`config.mk`:
```
export PLATFORM = asap7
export DESIGN_NAME = wb_write_queue_flat
export DESIGN_NICKNAME = d
export VERILOG_FILES = /design/src/rtl/wb_write_queue_if.sv /design/src/rtl/wb_write_queue.sv /design/src/flat_wrapper.sv
export SDC_FILE = /design/constraint.sdc
export NUM_CORES = 1
export LEC_CHECK = 0
export ABC_AREA = 1
export CAP_MARGIN = 20
export CORE_MARGIN = 2.5
export CORE_UTILIZATION = 54
export CORNER = WC
export CTS_BUF_LIST = BUFx4_ASAP7_75t_R
export CTS_CLUSTER_SIZE = 28
export DETAILED_ROUTE_END_ITERATION = 10
export DONT_BUFFER_PORTS = 1
export PLACE_DENSITY_LB_ADDON = 0.3
export SLEW_MARGIN = 15
export SYNTH_ARGS = -nofsm -noshare
export SYNTH_HDL_FRONTEND = slang
export SYNTH_SLANG_ARGS = --single-unit
```
`constraint.sdc`:
```
# times in ps, capacitances in fF
create_clock -name clk_i -period 1220 [get_ports clk_i]
set_input_delay 244 -clock clk_i [delete_from_list [all_inputs] [get_ports clk_i]]
set_output_delay 244 -clock clk_i [all_outputs]
set_load 2 [all_outputs]
```
`src/rtl/wb_write_queue_if.sv`:
```
// Bus bundle for the write-back queue: pipeline write requests, drain strobe,
// register-file write port and the two forwarding lookups.
interface wb_write_queue_if #(
    parameter int DEPTH = 4,
    parameter int AW    = 5,
    parameter int DW    = 32
);
    localparam int CW = $clog2(DEPTH) + 1;

    logic          wr_valid_i;
    logic [AW-1:0] wr_addr_i;
    logic [DW-1:0] wr_data_i;
    logic          wr_ready_o;
    logic          drain_en_i;
    logic          regwrite_o;
    logic [AW-1:0] writeaddr_o;
    logic [DW-1:0] writedata_o;
    logic [AW-1:0] rsaddr_i;
    logic [AW-1:0] rtaddr_i;
    logic          rs_hit_o;
    logic          rt_hit_o;
    logic [DW-1:0] rs_data_o;
    logic [DW-1:0] rt_data_o;
    logic [CW-1:0] count_o;

    modport slave (
        input  wr_valid_i, wr_addr_i, wr_data_i, drain_en_i, rsaddr_i, rtaddr_i,
        output wr_ready_o, regwrite_o, writeaddr_o, writedata_o,
               rs_hit_o, rt_hit_o, rs_data_o, rt_data_o, count_o
    );

    modport master (
        output wr_valid_i, wr_addr_i, wr_data_i, drain_en_i, rsaddr_i, rtaddr_i,
        input  wr_ready_o, regwrite_o, writeaddr_o, writedata_o,
               rs_hit_o, rt_hit_o, rs_data_o, rt_data_o, count_o
    );
endinterface

```
`src/rtl/wb_write_queue.sv`:
```
// FIFO of pending register writes draining one per enabled cycle into the
// register file, with newest-value forwarding on two lookup addresses.
module wb_write_queue #(
    parameter int DEPTH = 4,
    parameter int AW    = 5,
    parameter int DW    = 32
) (
    input  logic              clk_i,
    input  logic              rst_n_i,
    wb_write_queue_if.slave   bus
);
    localparam int PW = $clog2(DEPTH);
    localparam int CW = PW + 1;

    logic [AW-1:0] addr_mem [DEPTH];
    logic [DW-1:0] data_mem [DEPTH];

    logic [PW-1:0] head_reg, tail_reg;
    logic [CW-1:0] count_reg, count_next;
    logic          regwrite_reg;
    logic [AW-1:0] waddr_reg;
    logic [DW-1:0] wdata_reg;

    logic full, enq, deq;

    // Refusal when full holds even if a drain frees a slot this same edge.
    assign full = (count_reg == CW'(DEPTH));
    assign enq  = bus.wr_valid_i && !full && (bus.wr_addr_i != '0);
    assign deq  = bus.drain_en_i && (count_reg != '0);

    always_comb begin
        count_next = count_reg;
        case ({enq, deq})
            2'b10:   count_next = count_reg + 1'b1;
            2'b01:   count_next = count_reg - 1'b1;
            default: count_next = count_reg;
        endcase
    end

    // Storage is unreset; entry validity comes from head/count alone.
    always_ff @(posedge clk_i) begin
        if (enq) begin
            addr_mem[tail_reg] <= bus.wr_addr_i;
            data_mem[tail_reg] <= bus.wr_data_i;
        end
    end

    always_ff @(posedge clk_i or negedge rst_n_i) begin
        if (!rst_n_i) begin
            head_reg     <= '0;
            tail_reg     <= '0;
            count_reg    <= '0;
            regwrite_reg <= 1'b0;
            waddr_reg    <= '0;
            wdata_reg    <= '0;
        end else begin
            count_reg    <= count_next;
            regwrite_reg <= deq;
            if (enq) tail_reg <= tail_reg + 1'b1;
            if (deq) begin
                head_reg  <= head_reg + 1'b1;
                waddr_reg <= addr_mem[head_reg];
                wdata_reg <= data_mem[head_reg];
            end
        end
    end

    assign bus.wr_ready_o  = !full;
    assign bus.count_o     = count_reg;
    assign bus.regwrite_o  = regwrite_reg;
    assign bus.writeaddr_o = waddr_reg;
    assign bus.writedata_o = wdata_reg;

    logic [AW-1:0] lk_addr [2];
    logic          lk_hit  [2];
    logic [DW-1:0] lk_data [2];

    assign lk_addr[0]    = bus.rsaddr_i;
    assign lk_addr[1]    = bus.rtaddr_i;
    assign bus.rs_hit_o  = lk_hit[0];
    assign bus.rs_data_o = lk_data[0];
    assign bus.rt_hit_o  = lk_hit[1];
    assign bus.rt_data_o = lk_data[1];

    generate
        for (genvar gi = 0; gi < 2; gi++) begin : g_lookup
            logic [PW-1:0] idx;
            // Scan lowest priority first so later (newer) matches override.
            always_comb begin
                lk_hit[gi]  = 1'b0;
                lk_data[gi] = '0;
                idx         = head_reg;
                if (lk_addr[gi] != '0) begin
                    if (regwrite_reg && (waddr_reg == lk_addr[gi])) begin
                        lk_hit[gi]  = 1'b1;
                        lk_data[gi] = wdata_reg;
                    end
                    for (int k = 0; k < DEPTH; k++) begin
                        idx = head_reg + PW'(k);
                        if ((CW'(k) < count_reg) && (addr_mem[idx] == lk_addr[gi])) begin
                            lk_hit[gi]  = 1'b1;
                            lk_data[gi] = data_mem[idx];
                        end
                    end
                end
            end
        end
    endgenerate
endmodule

```
`src/flat_wrapper.sv`:
```
// flat-port wrapper written by rule: the top's interface ports become plain ports
module wb_write_queue_flat 
#(
    parameter int DEPTH = 4,
    parameter int AW    = 5,
    parameter int DW    = 32
)
  (clk_i, rst_n_i, bus_wr_valid_i, bus_wr_addr_i, bus_wr_data_i, bus_drain_en_i, bus_rsaddr_i, bus_rtaddr_i, bus_wr_ready_o, bus_regwrite_o, bus_writeaddr_o, bus_writedata_o, bus_rs_hit_o, bus_rt_hit_o, bus_rs_data_o, bus_rt_data_o, bus_count_o);
  wb_write_queue_if #(.DEPTH(DEPTH), .AW(AW), .DW(DW)) bus_i ();
  input  logic clk_i;
  input  logic rst_n_i;
  input wire logic [$bits(bus_i.wr_valid_i)-1:0] bus_wr_valid_i;
  input wire logic [$bits(bus_i.wr_addr_i)-1:0] bus_wr_addr_i;
  input wire logic [$bits(bus_i.wr_data_i)-1:0] bus_wr_data_i;
  input wire logic [$bits(bus_i.drain_en_i)-1:0] bus_drain_en_i;
  input wire logic [$bits(bus_i.rsaddr_i)-1:0] bus_rsaddr_i;
  input wire logic [$bits(bus_i.rtaddr_i)-1:0] bus_rtaddr_i;
  output wire logic [$bits(bus_i.wr_ready_o)-1:0] bus_wr_ready_o;
  output wire logic [$bits(bus_i.regwrite_o)-1:0] bus_regwrite_o;
  output wire logic [$bits(bus_i.writeaddr_o)-1:0] bus_writeaddr_o;
  output wire logic [$bits(bus_i.writedata_o)-1:0] bus_writedata_o;
  output wire logic [$bits(bus_i.rs_hit_o)-1:0] bus_rs_hit_o;
  output wire logic [$bits(bus_i.rt_hit_o)-1:0] bus_rt_hit_o;
  output wire logic [$bits(bus_i.rs_data_o)-1:0] bus_rs_data_o;
  output wire logic [$bits(bus_i.rt_data_o)-1:0] bus_rt_data_o;
  output wire logic [$bits(bus_i.count_o)-1:0] bus_count_o;
  assign bus_i.wr_valid_i = bus_wr_valid_i;
  assign bus_i.wr_addr_i = bus_wr_addr_i;
  assign bus_i.wr_data_i = bus_wr_data_i;
  assign bus_i.drain_en_i = bus_drain_en_i;
  assign bus_i.rsaddr_i = bus_rsaddr_i;
  assign bus_i.rtaddr_i = bus_rtaddr_i;
  assign bus_wr_ready_o = bus_i.wr_ready_o;
  assign bus_regwrite_o = bus_i.regwrite_o;
  assign bus_writeaddr_o = bus_i.writeaddr_o;
  assign bus_writedata_o = bus_i.writedata_o;
  assign bus_rs_hit_o = bus_i.rs_hit_o;
  assign bus_rt_hit_o = bus_i.rt_hit_o;
  assign bus_rs_data_o = bus_i.rs_data_o;
  assign bus_rt_data_o = bus_i.rt_data_o;
  assign bus_count_o = bus_i.count_o;
  wb_write_queue #(.DEPTH(DEPTH), .AW(AW), .DW(DW)) u_core (.clk_i(clk_i), .rst_n_i(rst_n_i), .bus(bus_i));
endmodule
```
`asap7_excerpts/config.mk`:
```
# From asap7/config.mk (excerpt)
# The design's config.mk overrides what is set with ?=.
export DONT_USE_CELLS          = *x1p*_ASAP7* *xp*_ASAP7*
export DONT_USE_CELLS          += SDF* ICG*
export IO_PLACER_H             ?= M4
export IO_PLACER_V             ?= M5
export MIN_ROUTING_LAYER       ?= M2
export MIN_CLK_ROUTING_LAYER   ?= M4
export MAX_ROUTING_LAYER       ?= M7
```
`asap7_excerpts/tech.lef`:
```
# From asap7/lef/asap7_tech_1x_201209.lef (excerpt)
LAYER M2
  TYPE ROUTING ;
  DIRECTION HORIZONTAL ;
  WIDTH 0.018 ;
  PITCH 0.045 0.036 ;
END M2
LAYER M3
  TYPE ROUTING ;
  DIRECTION VERTICAL ;
  PITCH 0.036 ;
  WIDTH 0.018 ;
END M3
LAYER M4
  TYPE ROUTING ;
  DIRECTION HORIZONTAL ;
  PITCH 0.048 ;
  WIDTH 0.024 ;
END M4
LAYER M5
  TYPE ROUTING ;
  DIRECTION VERTICAL ;
  PITCH 0.048 ;
  WIDTH 0.024 ;
END M5
LAYER M6
  TYPE ROUTING ;
  DIRECTION HORIZONTAL ;
  PITCH 0.064 ;
  WIDTH 0.032 ;
END M6
LAYER M7
  TYPE ROUTING ;
  DIRECTION VERTICAL ;
  PITCH 0.064 ;
  WIDTH 0.032 ;
  TYPE ROUTING ;
  DIRECTION VERTICAL ;
END M7
# From asap7/lef/asap7sc7p5t_28_R_1x_220121a.lef (excerpt)
SITE asap7sc7p5t
  CLASS CORE ;
  SIZE 0.054 BY 0.270 ;
END asap7sc7p5t
```
`asap7_excerpts/setRC.tcl`:
```
# From asap7/setRC.tcl (excerpt)
# kohm/um and fF/um, for estimates until the routed wires are extracted.
set_layer_rc -layer M2 -resistance 4.62311E-02 -capacitance 1.84542E-01
set_layer_rc -layer M3 -resistance 3.63251E-02 -capacitance 1.53955E-01
set_layer_rc -layer M4 -resistance 2.03083E-02 -capacitance 1.89434E-01
set_layer_rc -layer M5 -resistance 1.93005E-02 -capacitance 1.71593E-01
set_layer_rc -layer M6 -resistance 1.18619E-02 -capacitance 1.76146E-01
set_layer_rc -layer M7 -resistance 1.25311E-02 -capacitance 1.47030E-01
set_wire_rc -signal -resistance 3.23151E-02 -capacitance 1.73323E-01
set_wire_rc -clock -resistance 5.13971E-02 -capacitance 1.44549E-01
```
`asap7_excerpts/cells.lib`:
```
/* Excerpt of the cell library that the flow read, with its values unchanged. It holds, for a
   selection of cell families, the type with the most instances after synthesis (run 1). Some cells
   of the worst setup path after layout (run 1) are included. Delay tables are given for some arcs
   of that path. All files have the units and conditions of the first. Everything else is left out.
   */
/* asap7/lib/NLDM/asap7sc7p5t_AO_RVT_SS_nldm_211120.lib.gz */
library (asap7sc7p5t_AO_RVT_SS_nldm_211120) {
  delay_model : table_lookup;
  capacitive_load_unit (1,ff);
  leakage_power_unit : "1pW";
  time_unit : "1ps";
  voltage_unit : "1V";
  nom_temperature : 100;
  nom_voltage : 0.63;
  operating_conditions (PVT_0P63V_100C) {
    process : 1;
    temperature : 100;
    voltage : 0.63;
  }
  lu_table_template (delay_template_7x7_x1) {
    variable_1 : input_net_transition;
    variable_2 : total_output_net_capacitance;
  }
  cell (AO21x1_ASAP7_75t_R) {
    area : 0.08748;
    leakage_power () {
      value : 1595.57;
    }
    pin (Y) {
      direction : output;
      function : "(A1 * A2) + (B)";
      max_capacitance : 46.08;
      timing () {
        related_pin : "A2";
        timing_sense : positive_unate;
        timing_type : combinational;
        cell_fall (delay_template_7x7_x1) {
          index_1 ("5, 10, 20, 40, 80, 160, 320");
          index_2 ("0.72, 1.44, 2.88, 5.76, 11.52, 23.04, 46.08");
          values ( \
            "28.6796, 33.2512, 41.1163, 55.5401, 83.5719, 139.281, 250.574", \
            "29.8134, 34.3991, 42.2846, 56.7174, 84.7505, 140.468, 251.76", \
            "32.7014, 37.2763, 45.1823, 59.6192, 87.6683, 143.397, 254.684", \
            "38.4522, 42.9665, 50.8931, 65.2625, 93.3159, 149.058, 260.358", \
            "46.2973, 51.1757, 59.4184, 74.1947, 102.324, 158.032, 269.329", \
            "57.0604, 62.2124, 70.5925, 85.4702, 114.114, 170.025, 281.293", \
            "71.4606, 76.9944, 85.8811, 101.054, 129.435, 185.429, 296.743" \
          );
        }
      }
    }
    pin (A1) {
      direction : input;
      capacitance : 0.514506;
      rise_capacitance : 0.514506;
      fall_capacitance : 0.50706;
    }
    pin (A2) {
      direction : input;
      capacitance : 0.528252;
      rise_capacitance : 0.528014;
      fall_capacitance : 0.528252;
    }
    pin (B) {
      direction : input;
      capacitance : 0.529141;
      rise_capacitance : 0.525341;
      fall_capacitance : 0.529141;
    }
  }
}
/* asap7/lib/NLDM/asap7sc7p5t_INVBUF_RVT_SS_nldm_220122.lib.gz */
library (asap7sc7p5t_INVBUF_RVT_SS_nldm_211120) {
  lu_table_template (delay_template_7x7_x1) {
    variable_1 : input_net_transition;
    variable_2 : total_output_net_capacitance;
  }
  cell (BUFx5_ASAP7_75t_R) {
    area : 0.11664;
    pin (Y) {
      direction : output;
      function : "A";
      max_capacitance : 184.32;
      timing () {
        related_pin : "A";
        timing_sense : positive_unate;
        timing_type : combinational;
        cell_rise (delay_template_7x7_x1) {
          index_1 ("5, 10, 20, 40, 80, 160, 320");
          index_2 ("2.88, 5.76, 11.52, 23.04, 46.08, 92.16, 184.32");
          values ( \
            "28.4303, 33.251, 41.5896, 56.9853, 86.9638, 146.512, 265.344", \
            "30.1828, 34.9991, 43.3226, 58.7271, 88.7125, 148.28, 267.096", \
            "34.0403, 38.8452, 46.9671, 62.3633, 92.3516, 151.897, 270.726", \
            "41.3653, 46.1307, 54.3729, 69.5564, 99.6593, 159.125, 277.988", \
            "53.5547, 58.4828, 66.8508, 82.1981, 112.096, 171.504, 290.348", \
            "70.3586, 75.7065, 84.4135, 99.8449, 129.812, 189.369, 308.003", \
            "92.9818, 99.1185, 108.501, 124.484, 154.519, 213.86, 332.492" \
          );
        }
      }
    }
    pin (A) {
      direction : input;
      capacitance : 0.587514;
      rise_capacitance : 0.58747;
      fall_capacitance : 0.587514;
    }
  }
}
/* asap7/lib/NLDM/asap7sc7p5t_OA_RVT_SS_nldm_211120.lib.gz */
library (asap7sc7p5t_OA_RVT_SS_nldm_211120) {
  cell (OAI21x1_ASAP7_75t_R) {
    area : 0.11664;
    leakage_power () {
      value : 1909.21;
    }
    pin (Y) {
      direction : output;
      function : "(!A1 * !A2) + (!B)";
      max_capacitance : 46.08;
    }
    pin (A1) {
      direction : input;
      capacitance : 1.02824;
      rise_capacitance : 1.02824;
      fall_capacitance : 1.01848;
    }
    pin (A2) {
      direction : input;
      capacitance : 0.874367;
      rise_capacitance : 0.874367;
      fall_capacitance : 0.872499;
    }
    pin (B) {
      direction : input;
      capacitance : 1.16756;
      rise_capacitance : 1.16664;
      fall_capacitance : 1.16756;
    }
  }
}
/* asap7/lib/NLDM/asap7sc7p5t_SEQ_RVT_SS_nldm_220123.lib */
library (asap7sc7p5t_SEQ_RVT_SS_nldm_220123) {
  lu_table_template (delay_template_7x7) {
    variable_1 : input_net_transition;
    variable_2 : total_output_net_capacitance;
  }
  cell (DFFASRHQNx1_ASAP7_75t_R) {
    area : 0.37908;
    pin (QN) {
      direction : output;
      function : "IQN";
      max_capacitance : 46.08;
      timing () {
        related_pin : "CLK";
        timing_sense : non_unate;
        timing_type : rising_edge;
        cell_rise (delay_template_7x7) {
          index_1 ("5, 10, 20, 40, 80, 160, 320");
          index_2 ("0.72, 1.44, 2.88, 5.76, 11.52, 23.04, 46.08");
          values ( \
            "75.4111, 83.5419, 97.0244, 119.339, 158.132, 232.379, 380.235", \
            "77.2531, 85.3986, 98.8772, 121.191, 159.987, 234.236, 382.081", \
            "80.9714, 89.1247, 102.605, 124.919, 163.711, 237.961, 385.814", \
            "87.9139, 96.0466, 109.524, 131.846, 170.7, 245.036, 392.446", \
            "98.813, 106.946, 120.426, 142.748, 181.592, 255.913, 403.476", \
            "114.235, 122.371, 135.837, 158.144, 196.988, 271.286, 418.959", \
            "135.732, 143.872, 157.338, 179.663, 218.5, 292.651, 440.443" \
          );
        }
      }
    }
    pin (CLK) {
      direction : input;
      capacitance : 0.433982;
      rise_capacitance : 0.433982;
      fall_capacitance : 0.433396;
    }
    pin (D) {
      direction : input;
      capacitance : 0.527811;
      rise_capacitance : 0.527811;
      fall_capacitance : 0.521693;
    }
    pin (RESETN) {
      direction : input;
      capacitance : 0.704025;
      rise_capacitance : 0.704025;
      fall_capacitance : 0.701066;
    }
    pin (SETN) {
      direction : input;
      capacitance : 1.02641;
      rise_capacitance : 1.02641;
      fall_capacitance : 1.0259;
    }
    ff (IQN,IQNN) {
      clear : "!SETN";
      clocked_on : "CLK";
      next_state : "!D";
      preset : "!RESETN";
    }
  }
}
/* asap7/lib/NLDM/asap7sc7p5t_SIMPLE_RVT_SS_nldm_211120.lib.gz */
library (asap7sc7p5t_SIMPLE_RVT_SS_nldm_211120) {
  cell (AND2x2_ASAP7_75t_R) {
    area : 0.08748;
    leakage_power () {
      value : 2258.46;
    }
    pin (Y) {
      direction : output;
      function : "(A * B)";
      max_capacitance : 92.16;
    }
    pin (A) {
      direction : input;
      capacitance : 0.447496;
      rise_capacitance : 0.447496;
      fall_capacitance : 0.437154;
    }
    pin (B) {
      direction : input;
      capacitance : 0.490388;
      rise_capacitance : 0.489888;
      fall_capacitance : 0.490388;
    }
  }
  cell (NAND2x1_ASAP7_75t_R) {
    area : 0.08748;
    leakage_power () {
      value : 1019.9;
    }
    pin (Y) {
      direction : output;
      function : "(!A) + (!B)";
      max_capacitance : 46.08;
    }
    pin (A) {
      direction : input;
      capacitance : 0.924899;
      rise_capacitance : 0.924899;
      fall_capacitance : 0.89242;
    }
    pin (B) {
      direction : input;
      capacitance : 0.924444;
      rise_capacitance : 0.924352;
      fall_capacitance : 0.924444;
    }
  }
  cell (NOR2x1_ASAP7_75t_R) {
    area : 0.08748;
    leakage_power () {
      value : 1352.53;
    }
    pin (Y) {
      direction : output;
      function : "(!A * !B)";
      max_capacitance : 46.08;
    }
    pin (A) {
      direction : input;
      capacitance : 0.940205;
      rise_capacitance : 0.913092;
      fall_capacitance : 0.940205;
    }
    pin (B) {
      direction : input;
      capacitance : 0.955654;
      rise_capacitance : 0.955654;
      fall_capacitance : 0.953931;
    }
  }
}
```
The excerpt's cells in the synthesized netlist (run 1):

Cells by type
* AO21x1: count 371, area 32.455 um^2
* OAI21x1: count 277, area 32.309 um^2
* AND2x2: count 276, area 24.144 um^2
* NOR2x1: count 256, area 22.395 um^2
* NAND2x1: count 174, area 15.222 um^2
* DFFASRHQNx1: count 45, area 17.059 um^2
* other types (29): count 956, area 124.776 um^2
* all cells: count 2355, area 268.359 um^2

Worst setup path after layout (run 1), arc by arc:

Loads are pin plus wire capacitance. Wire resistance can move a delay away from a plain table lookup.

* kind: flip-flop to output port
* launch clock arrival: 126.9 ps

Arc by arc
* DFFASRHQNx1: timing arc CLK to QN, edge in and out rise to rise, input wire delay 0.0 ps, input slew 55.4 ps, fanout 3, load 4.99 fF, cell delay 130.0 ps, output arrival 256.8 ps
* BUFx5: timing arc A to Y, edge in and out rise to rise, input wire delay 0.2 ps, input slew 93.6 ps, fanout 64, load 55.06 fF, cell delay 113.8 ps, output arrival 370.8 ps
* NOR2x1: timing arc B to Y, edge in and out rise to fall, input wire delay 21.1 ps, input slew 193.0 ps, fanout 1, load 1.14 fF, cell delay 47.9 ps, output arrival 439.8 ps
* AOI21x1: timing arc B to Y, edge in and out fall to rise, input wire delay 0.1 ps, input slew 50.0 ps, fanout 2, load 2.96 fF, cell delay 42.9 ps, output arrival 482.8 ps
* INVx1: timing arc A to Y, edge in and out rise to fall, input wire delay 0.8 ps, input slew 76.5 ps, fanout 2, load 1.68 fF, cell delay 33.3 ps, output arrival 516.9 ps
* AO21x1: timing arc A2 to Y, edge in and out fall to fall, input wire delay 0.1 ps, input slew 35.8 ps, fanout 4, load 3.56 fF, cell delay 52.8 ps, output arrival 569.8 ps
* NOR2x1: timing arc B to Y, edge in and out fall to rise, input wire delay 0.4 ps, input slew 46.0 ps, fanout 1, load 1.21 fF, cell delay 25.8 ps, output arrival 596.0 ps
* NOR3x1: timing arc C to Y, edge in and out rise to fall, input wire delay 0.1 ps, input slew 36.7 ps, fanout 1, load 1.36 fF, cell delay 30.8 ps, output arrival 627.0 ps
* NAND3x1: timing arc A to Y, edge in and out fall to rise, input wire delay 0.2 ps, input slew 31.5 ps, fanout 11, load 12.87 fF, cell delay 101.2 ps, output arrival 728.4 ps
* BUFx3: timing arc A to Y, edge in and out rise to rise, input wire delay 3.7 ps, input slew 209.5 ps, fanout 21, load 19.90 fF, cell delay 102.3 ps, output arrival 834.4 ps
* OAI21x1: timing arc A2 to Y, edge in and out rise to fall, input wire delay 6.8 ps, input slew 110.9 ps, fanout 1, load 1.15 fF, cell delay 31.0 ps, output arrival 872.2 ps
* AOI21x1: timing arc B to Y, edge in and out fall to rise, input wire delay 0.1 ps, input slew 57.7 ps, fanout 1, load 2.67 fF, cell delay 43.0 ps, output arrival 915.3 ps

* data arrival time: 915.8 ps
* data required time: 976.0 ps
* slack: 60.2 ps

==> results.json, run 1 <==
{
  "status": "complete, no violations",
  "power.internal_mw": 0.7625,
  "synth_compound_area_share_pct": 36.18,
  "grtUsageTotal_pct": 11.05,
  "setup-violations-final": 0,
  "class_of_the_tightest_hold_or_removal_check": "in2async",
  "routedLengthm2_mm": 2.715,
  "clk-insertion-delay-late_ps": 127,
  "path_max_fanout": 64,
  "routed_wirelength_mm": 6.994,
  "data_required_time_at_the_worst_endpoint_ps": 976,
  "gp_routability_congestion": 0.5968,
  "fmax_mhz": 862.2,
  "drtAntennaViolNets": 0,
  "mostFrequentLayoutCell": "AO21x1",
  "dieArea_um2": 744.9,
  "placed_cell_area_um2": 262.2,
  "final.setup.worst_slack_ps": 60.21,
  "yosys.area_share.simple_pct": 31.34,
  "synthDistinctLibCells": 35,
  "grt_max_degree": 105,
  "cp_cell_sequence": "BUFx5 > NOR2x1 > AOI21x1 > INVx1 > AO21x1 > NOR2x1 > NOR3x1 > NAND3x1 > BUFx3 > OAI21x1 > AOI21x1",
  "ios": 159,
  "dp_slack_ps": 192.6,
  "finalHoldViolCount": 0,
  "critical_path_end_type": "output port",
  "cell_type_with_the_largest_total_area_after_synthesis": "DFFHQNx1",
  "routed_via_density": 8.275,
  "p_switching_mw": 0.8630,
  "syn2layout_area_growth_pct": -0.06484,
  "tritoncts": "done",
  "tightest_slew_ps": 267.7,
  "final.fill_count": 2625,
  "ys_top_cells_by_area": "DFFHQNx1 16%, AO21x1 12%, OAI21x1 12%",
  "netlist.area_leader.share_pct": 16.08,
  "leakagePower_nw": 3354,
  "largest-register": "u_core.data_mem",
  "instances_no_fill": 2448,
  "drt_iter0_markers": 455,
  "critPathLaunchType": "flop",
  "combinational_cell_fraction_of_total_power_pct": 73.2,
  "drt_first_pass_iters": 4,
  "slew_violations": 0,
  "finish.utilization_pct": 55.12,
  "m3WireLength_mm": 2.750,
  "number_of_buffers_created_by_cts": 17,
  "proportion_of_synthesized_chip_area_in_sequential_cells_pct": 22.44,
  "post_drt_wl_per_cell_um": 2.857,
  "post_route_drc": 0,
  "netlist_area_um2": 268.4,
  "mostFrequentLayoutCells": "371 x AO21x1, 277 x OAI21x1, 276 x AND2x2, 256 x NOR2x1, 211 x AOI21x1",
  "placement.io_buffers": 0,
  "coreArea_um2": 486.6,
  "post_cts_resized": 0,
  "worst_relative_slew_slack_pct": 16.35,
  "synth-seq-cells": 193,
  "powerDensity_nw_per_um2": 6074,
  "synth_xor_xnor_area_share_pct": 1.375,
  "synth_comb_area_leader": "compound AO/OA/AOI/OAI gates",
  "seq_power_share_pct": 21.2,
  "vias": 20260,
  "final_period_minus_worst_setup_slack_ps": 1160,
  "clk_pin_slew_ps": 55,
  "dp_hpwl_mm": 5.352,
  "wl_m4_mm": 1.352,
  "power.clock.fraction_pct": 5.6,
  "worst-endpoint-arrival_ps": 916,
  "timing.critical_path.slowest_cell_delay_ps": 130,
  "ctsHtreeMaxLevel": 4,
  "fp-row-count": 81,
  "critical-path-slowest-cell": "DFFASRHQNx1",
  "synth.yosys.warnings": 1,
  "post-route-cell-area_um2": 268.2,
  "rsz0062_at_grt": "false",
  "cts.root.buffer_cell": "BUFx4",
  "sw_share_pct": 52.98,
  "number_of_global_route_vias_before_repair": 16800,
  "worst_clock_skew_ps": 11.69,
  "cts_buffer_depth": 2,
  "gr-total-overflow": 0,
  "synth.avg_cell_area_um2": 0.1140,
  "max_cap_viol_count": 0,
  "power.ir.vdd_worst_mv": 3.846,
  "die_height_um": 27.29,
  "timing.hold.ws_ps": 80.76,
  "drive_above_1_share_pct": 22.66,
  "timing.setup.critical_path_class": "reg2out",
  "antenna-diode-count": 0,
  "die_w_um": 27.29,
  "postSynthCellCount": 2355,
  "dp_cells": 2411,
  "max_ffs_per_register": 128,
  "final.period_utilization_pct": 95.06,
  "setup-tns-final_ps": 0,
  "synth_adder_area_share_pct": 0,
  "initial_cell_density_of_the_core_pct": 55.15,
  "clock-sinks": 193,
  "num-nets-final": 2324,
  "grt_pass1_wl_mm": 10.22,
  "post-layout-total-power_mw": 1.629
}
-- cell usage after synthesis --
master       number
AND2x2          276
AND3x1           11
AND4x1            8
AND5x1            2
AO21x1          371
AOI21x1         211
AOI22x1           3
BUFx12f           8
BUFx2           138
BUFx3            26
BUFx4             1
BUFx4f            3
BUFx6f           15
DFFASRHQNx1      45
DFFHQNx1        148
INVx1           132
INVx2             3
INVx4             1
INVx5             1
NAND2x1         174
NAND2x2           3
NAND3x1          75
NAND3x2           3
NOR2x1          256
NOR2x2            4
NOR3x1            7
NOR3x2            1
OA21x2           70
OAI21x1         277
OAI22x1           1
OR2x2            52
OR3x1             5
TIEHIx1           1
XNOR2x2          11
XOR2x2           12
-- final timing paths --
check / from / end / slack, ps / cells after the start
worst max-delay path: u_core.head_reg[0] / bus_rs_data_o[13] / 60 / 11
worst min-delay path: rst_n_i / u_core.bus.writedata_o[7] / 81 / 0
worst max register to register: u_core.bus.count_o[1] / u_core.data_mem[3][5] / 475 / 8
worst min register to register: u_core.data_mem[3][8] / u_core.data_mem[3][8] / 101 / 2
max in group asynchronous: rst_n_i / u_core.tail_reg[1] / 1090 / 0
min in group clk_i: u_core.data_mem[3][8] / u_core.data_mem[3][8] / 101 / 2
-- area by class of cell --
type                    instances  area, µm²  share of cell area [%]
clock buffers                  17      1.735                  0.6469
clock inverters                15      3.601                   1.343
repair buffers                 46      4.811                   1.794
inverters                     137      6.240                   2.327
well taps                     162      4.724                   1.761
tie cells                      45      1.968                  0.7339
flip-flops and latches        193      60.22                   22.45
multi-input cells            1833      184.9                   68.94
-- layer usage --
layer  vias up  global-route usage (%)  part of all wire (%)
M1        7595                       -                     -
M2       11030                   28.07                    39
M3        1492                   17.61                    39
M4         141                   7.138                    19
M5           0                   1.955                   2.5
M6           0                       0                     0
M7           -                       0                     0
-- worst max-delay path, delay by kind of cell, from the launching register on --
kind                   cells  cell delay (ps)
flip-flops                 1              130
AND/OR/NAND/NOR            4              206
buffers and inverters      3              249
AO/OA/AOI/OAI              4              170
-- power by group through the flow --
stage	Combinational [mW]	Clock [mW]	Sequential (mW)
3_5_place_dp	1.18	0	0.350
2_1_floorplan	1.07	0	0.341
3_3_place_gp	1.16	0	0.349
4_1_cts	1.18	0.0925	0.344
5_1_grt	1.24	0.0971	0.350
6_report	1.19	0.0916	0.345
-- kinds of logic after synthesis --
logic type                Yosys count
xor gates and xnor gates           23
buffers and inverters             328
other                               1
AOI/OAI and AO/OA                 933
and+or+nand+nor                   877
DFF                               193
-- repair_timing --
| action | 4_1_cts | 5_1_grt |
|---|---|---|
| hold buffers | 0 | 0 |
| setup buffers | 0 | 3 |
| endpoints found under the setup margin | 0 | 10 |
No activity file was read; power rests on OpenSTA's default activity.
==> inputs of run 2 (changes only) <==
--- a/config.mk
+++ b/config.mk
@@ -6,14 +6,15 @@
 export NUM_CORES = 1
 export LEC_CHECK = 0
 export ABC_AREA = 1
+export BUFFER_PORTS_ARGS = -buffer_cell BUFx2_ASAP7_75t_R
 export CAP_MARGIN = 20
 export CORE_MARGIN = 2.5
 export CORE_UTILIZATION = 54
 export CORNER = WC
 export CTS_BUF_LIST = BUFx4_ASAP7_75t_R
+export CTS_CLUSTER_DIAMETER = 8
 export CTS_CLUSTER_SIZE = 28
 export DETAILED_ROUTE_END_ITERATION = 10
-export DONT_BUFFER_PORTS = 1
 export PLACE_DENSITY_LB_ADDON = 0.3
 export SLEW_MARGIN = 15
 export SYNTH_ARGS = -nofsm -noshare
==> results.json, run 2 (synthesis results as in run 1) <==
{
  "drive_above_1_share_pct": 27.52,
  "dp_cells": 2563,
  "clock-sinks": 193,
  "fp-row-count": 81,
  "leakagePower_nw": 3588,
  "regToRegEndpoint": "u_core.data_mem[3][8]",
  "setup-tns-final_ps": 0,
  "ctsHtreeMaxLevel": 4,
  "mostFrequentLayoutCell": "AO21x1",
  "antenna-diode-count": 0,
  "setup-violations-final": 0,
  "powerDensity_nw_per_um2": 6054,
  "cts.root.buffer_cell": "BUFx4",
  "worst-endpoint-arrival_ps": 947,
  "finish.utilization_pct": 57.46,
  "die_w_um": 27.29,
  "mostFrequentLayoutCells": "371 x AO21x1, 277 x OAI21x1, 276 x AND2x2, 257 x NOR2x1, 211 x AOI21x1",
  "max_cap_viol_count": 0,
  "post-route-cell-area_um2": 279.6,
  "max_ffs_per_register": 128,
  "num-nets-final": 2481,
  "routed_wirelength_mm": 7.106,
  "worst_relative_slew_slack_pct": 12.70,
  "class_of_the_tightest_hold_or_removal_check": "reg2reg",
  "final_period_minus_worst_setup_slack_ps": 1191,
  "fmax_mhz": 839.8,
  "cts_buffer_depth": 2,
  "largest-register": "u_core.data_mem",
  "clk-insertion-delay-late_ps": 126,
  "timing.setup.critical_path_class": "reg2out",
  "finalHoldViolCount": 0,
  "slew_violations": 0,
  "worst_hold_path.num_cells": 2,
  "coreArea_um2": 486.6,
  "hold-path-endpoint": "u_core.data_mem[3][30]",
  "dieArea_um2": 744.9,
  "gr-total-overflow": 0,
  "final.setup.worst_slack_ps": 29.30,
  "clk_pin_slew_ps": 49,
  "ios": 159,
  "status": "complete, no violations",
  "final.period_utilization_pct": 97.60,
  "hold_path.startpoint": "u_core.data_mem[3][30]",
  "placement.io_buffers": 158,
  "dp_hpwl_mm": 5.380,
  "r2r-start": "u_core.bus.count_o[1]",
  "rsz0062_at_grt": "false",
  "tritoncts": "done",
  "critical_path_end_type": "output port",
  "worst_clock_skew_ps": 11.97,
  "path_max_fanout": 67,
  "post_drt_wl_per_cell_um": 2.729,
  "worstRegToRegCells": 8,
  "die_height_um": 27.29,
  "post_route_drc": 0,
  "vias": 21200,
  "drtAntennaViolNets": 0,
  "syn2layout_area_growth_pct": 4.178,
  "critPathLaunchType": "flop",
  "ctsHoldBuffers": 0,
  "post-layout-total-power_mw": 1.692,
  "dp_slack_ps": 123.7,
  "timing.hold.ws_ps": 101.0,
  "routed_via_density": 8.143,
  "timing.reg2reg.setup_slack_ps": 540,
  "drt_first_pass_iters": 4,
  "final.fill_count": 2709,
  "instances_no_fill": 2604,
  "placed_cell_area_um2": 273.3,
  "gp_routability_congestion": 0.6102,
  "power.ir.vdd_worst_mv": 2.746,
  "number_of_buffers_created_by_cts": 17,
  "drt_iter0_markers": 413,
  "data_required_time_at_the_worst_endpoint_ps": 976,
  "number_of_global_route_vias_before_repair": 17670,
  "grt_max_degree": 129,
  "grtUsageTotal_pct": 11.15,
  "grt_pass1_wl_mm": 10.47,
  "tightest_slew_ps": 279.3,
  "initial_cell_density_of_the_core_pct": 55.15
}
[run 2: cell types whose count changed in the layout (fill, tap and decap cells not counted), moves of 3 or more]
cell / previous run / this run
BUFx2: 10 / 167
INVx5: 3 / 0
BUFx3: 16 / 8
BUFx6f: 5 / 8
BUFx16f: 0 / 4
[run 2: power breakdown]
part | leakage (nW) | internal, mW | switching (mW)
logic | 2960 | 0.503 | 0.758
clock network | 53.9 | 0.0261 | 0.0576
registers | 571 | 0.277 | 0.0668
[run 2: final cells by class]
class,count,area (µm²),share of cell area [%]
clock buffer,17,1.735,0.6206
clock inverter,14,2.464,0.8814
inverter,137,6.371,2.279
multi-input combinational,1835,185.1,66.22
sequential,193,60.22,21.54
tap,162,4.724,1.690
tie,45,1.968,0.7040
timing repair buffer,201,16.96,6.065
[run 2: critical path: stages, from the launching register on]
cell	delay, ps
DFFASRHQNx1	118
BUFx2	105
BUFx5	126
AO21x1	54
AOI21x1	18
NOR2x1	26
NOR2x1	26
NAND3x1	39
BUFx6f	74
OR2x2	74
OAI21x1	19
AOI21x1	22
BUFx2	46
[run 2: layer usage]
layer / routed length [µm] / global-route usage [%] / part of all wire [%] / vias to the layer above
M1: - / - / - / 7912
M2: 2863 / 29.58 / 40 / 11480
M3: 2888 / 18.34 / 41 / 1666
M4: 1161 / 4.839 / 16 / 149
M5: 193 / 2.202 / 2.7 / 0
M6: 0 / 0 / 0 / 0
M7: 0 / 0 / 0 / -
[run 2: timing repair]
item	CTS	global route
gates resized for setup	3	9
pin swaps	0	4
cloned	0	2
setup endpoints to repair	26	37
setup buffers	0	4
[run 2: worst max path at each step]
stage,start,endpoint,slack (ps),cells past startpoint
finish,u_core.head_reg[1],bus_rs_data_o[12],29,12
global route,u_core.head_reg[1],bus_rs_data_o[12],15,12
CTS,u_core.head_reg[0],bus_rt_data_o[16],6,13
detailed placement,u_core.head_reg[0],bus_rt_data_o[31],124,12
global placement,u_core.head_reg[0],bus_rt_data_o[1],140,12
floorplan,bus_rtaddr_i[2],bus_rt_data_o[11],347,11
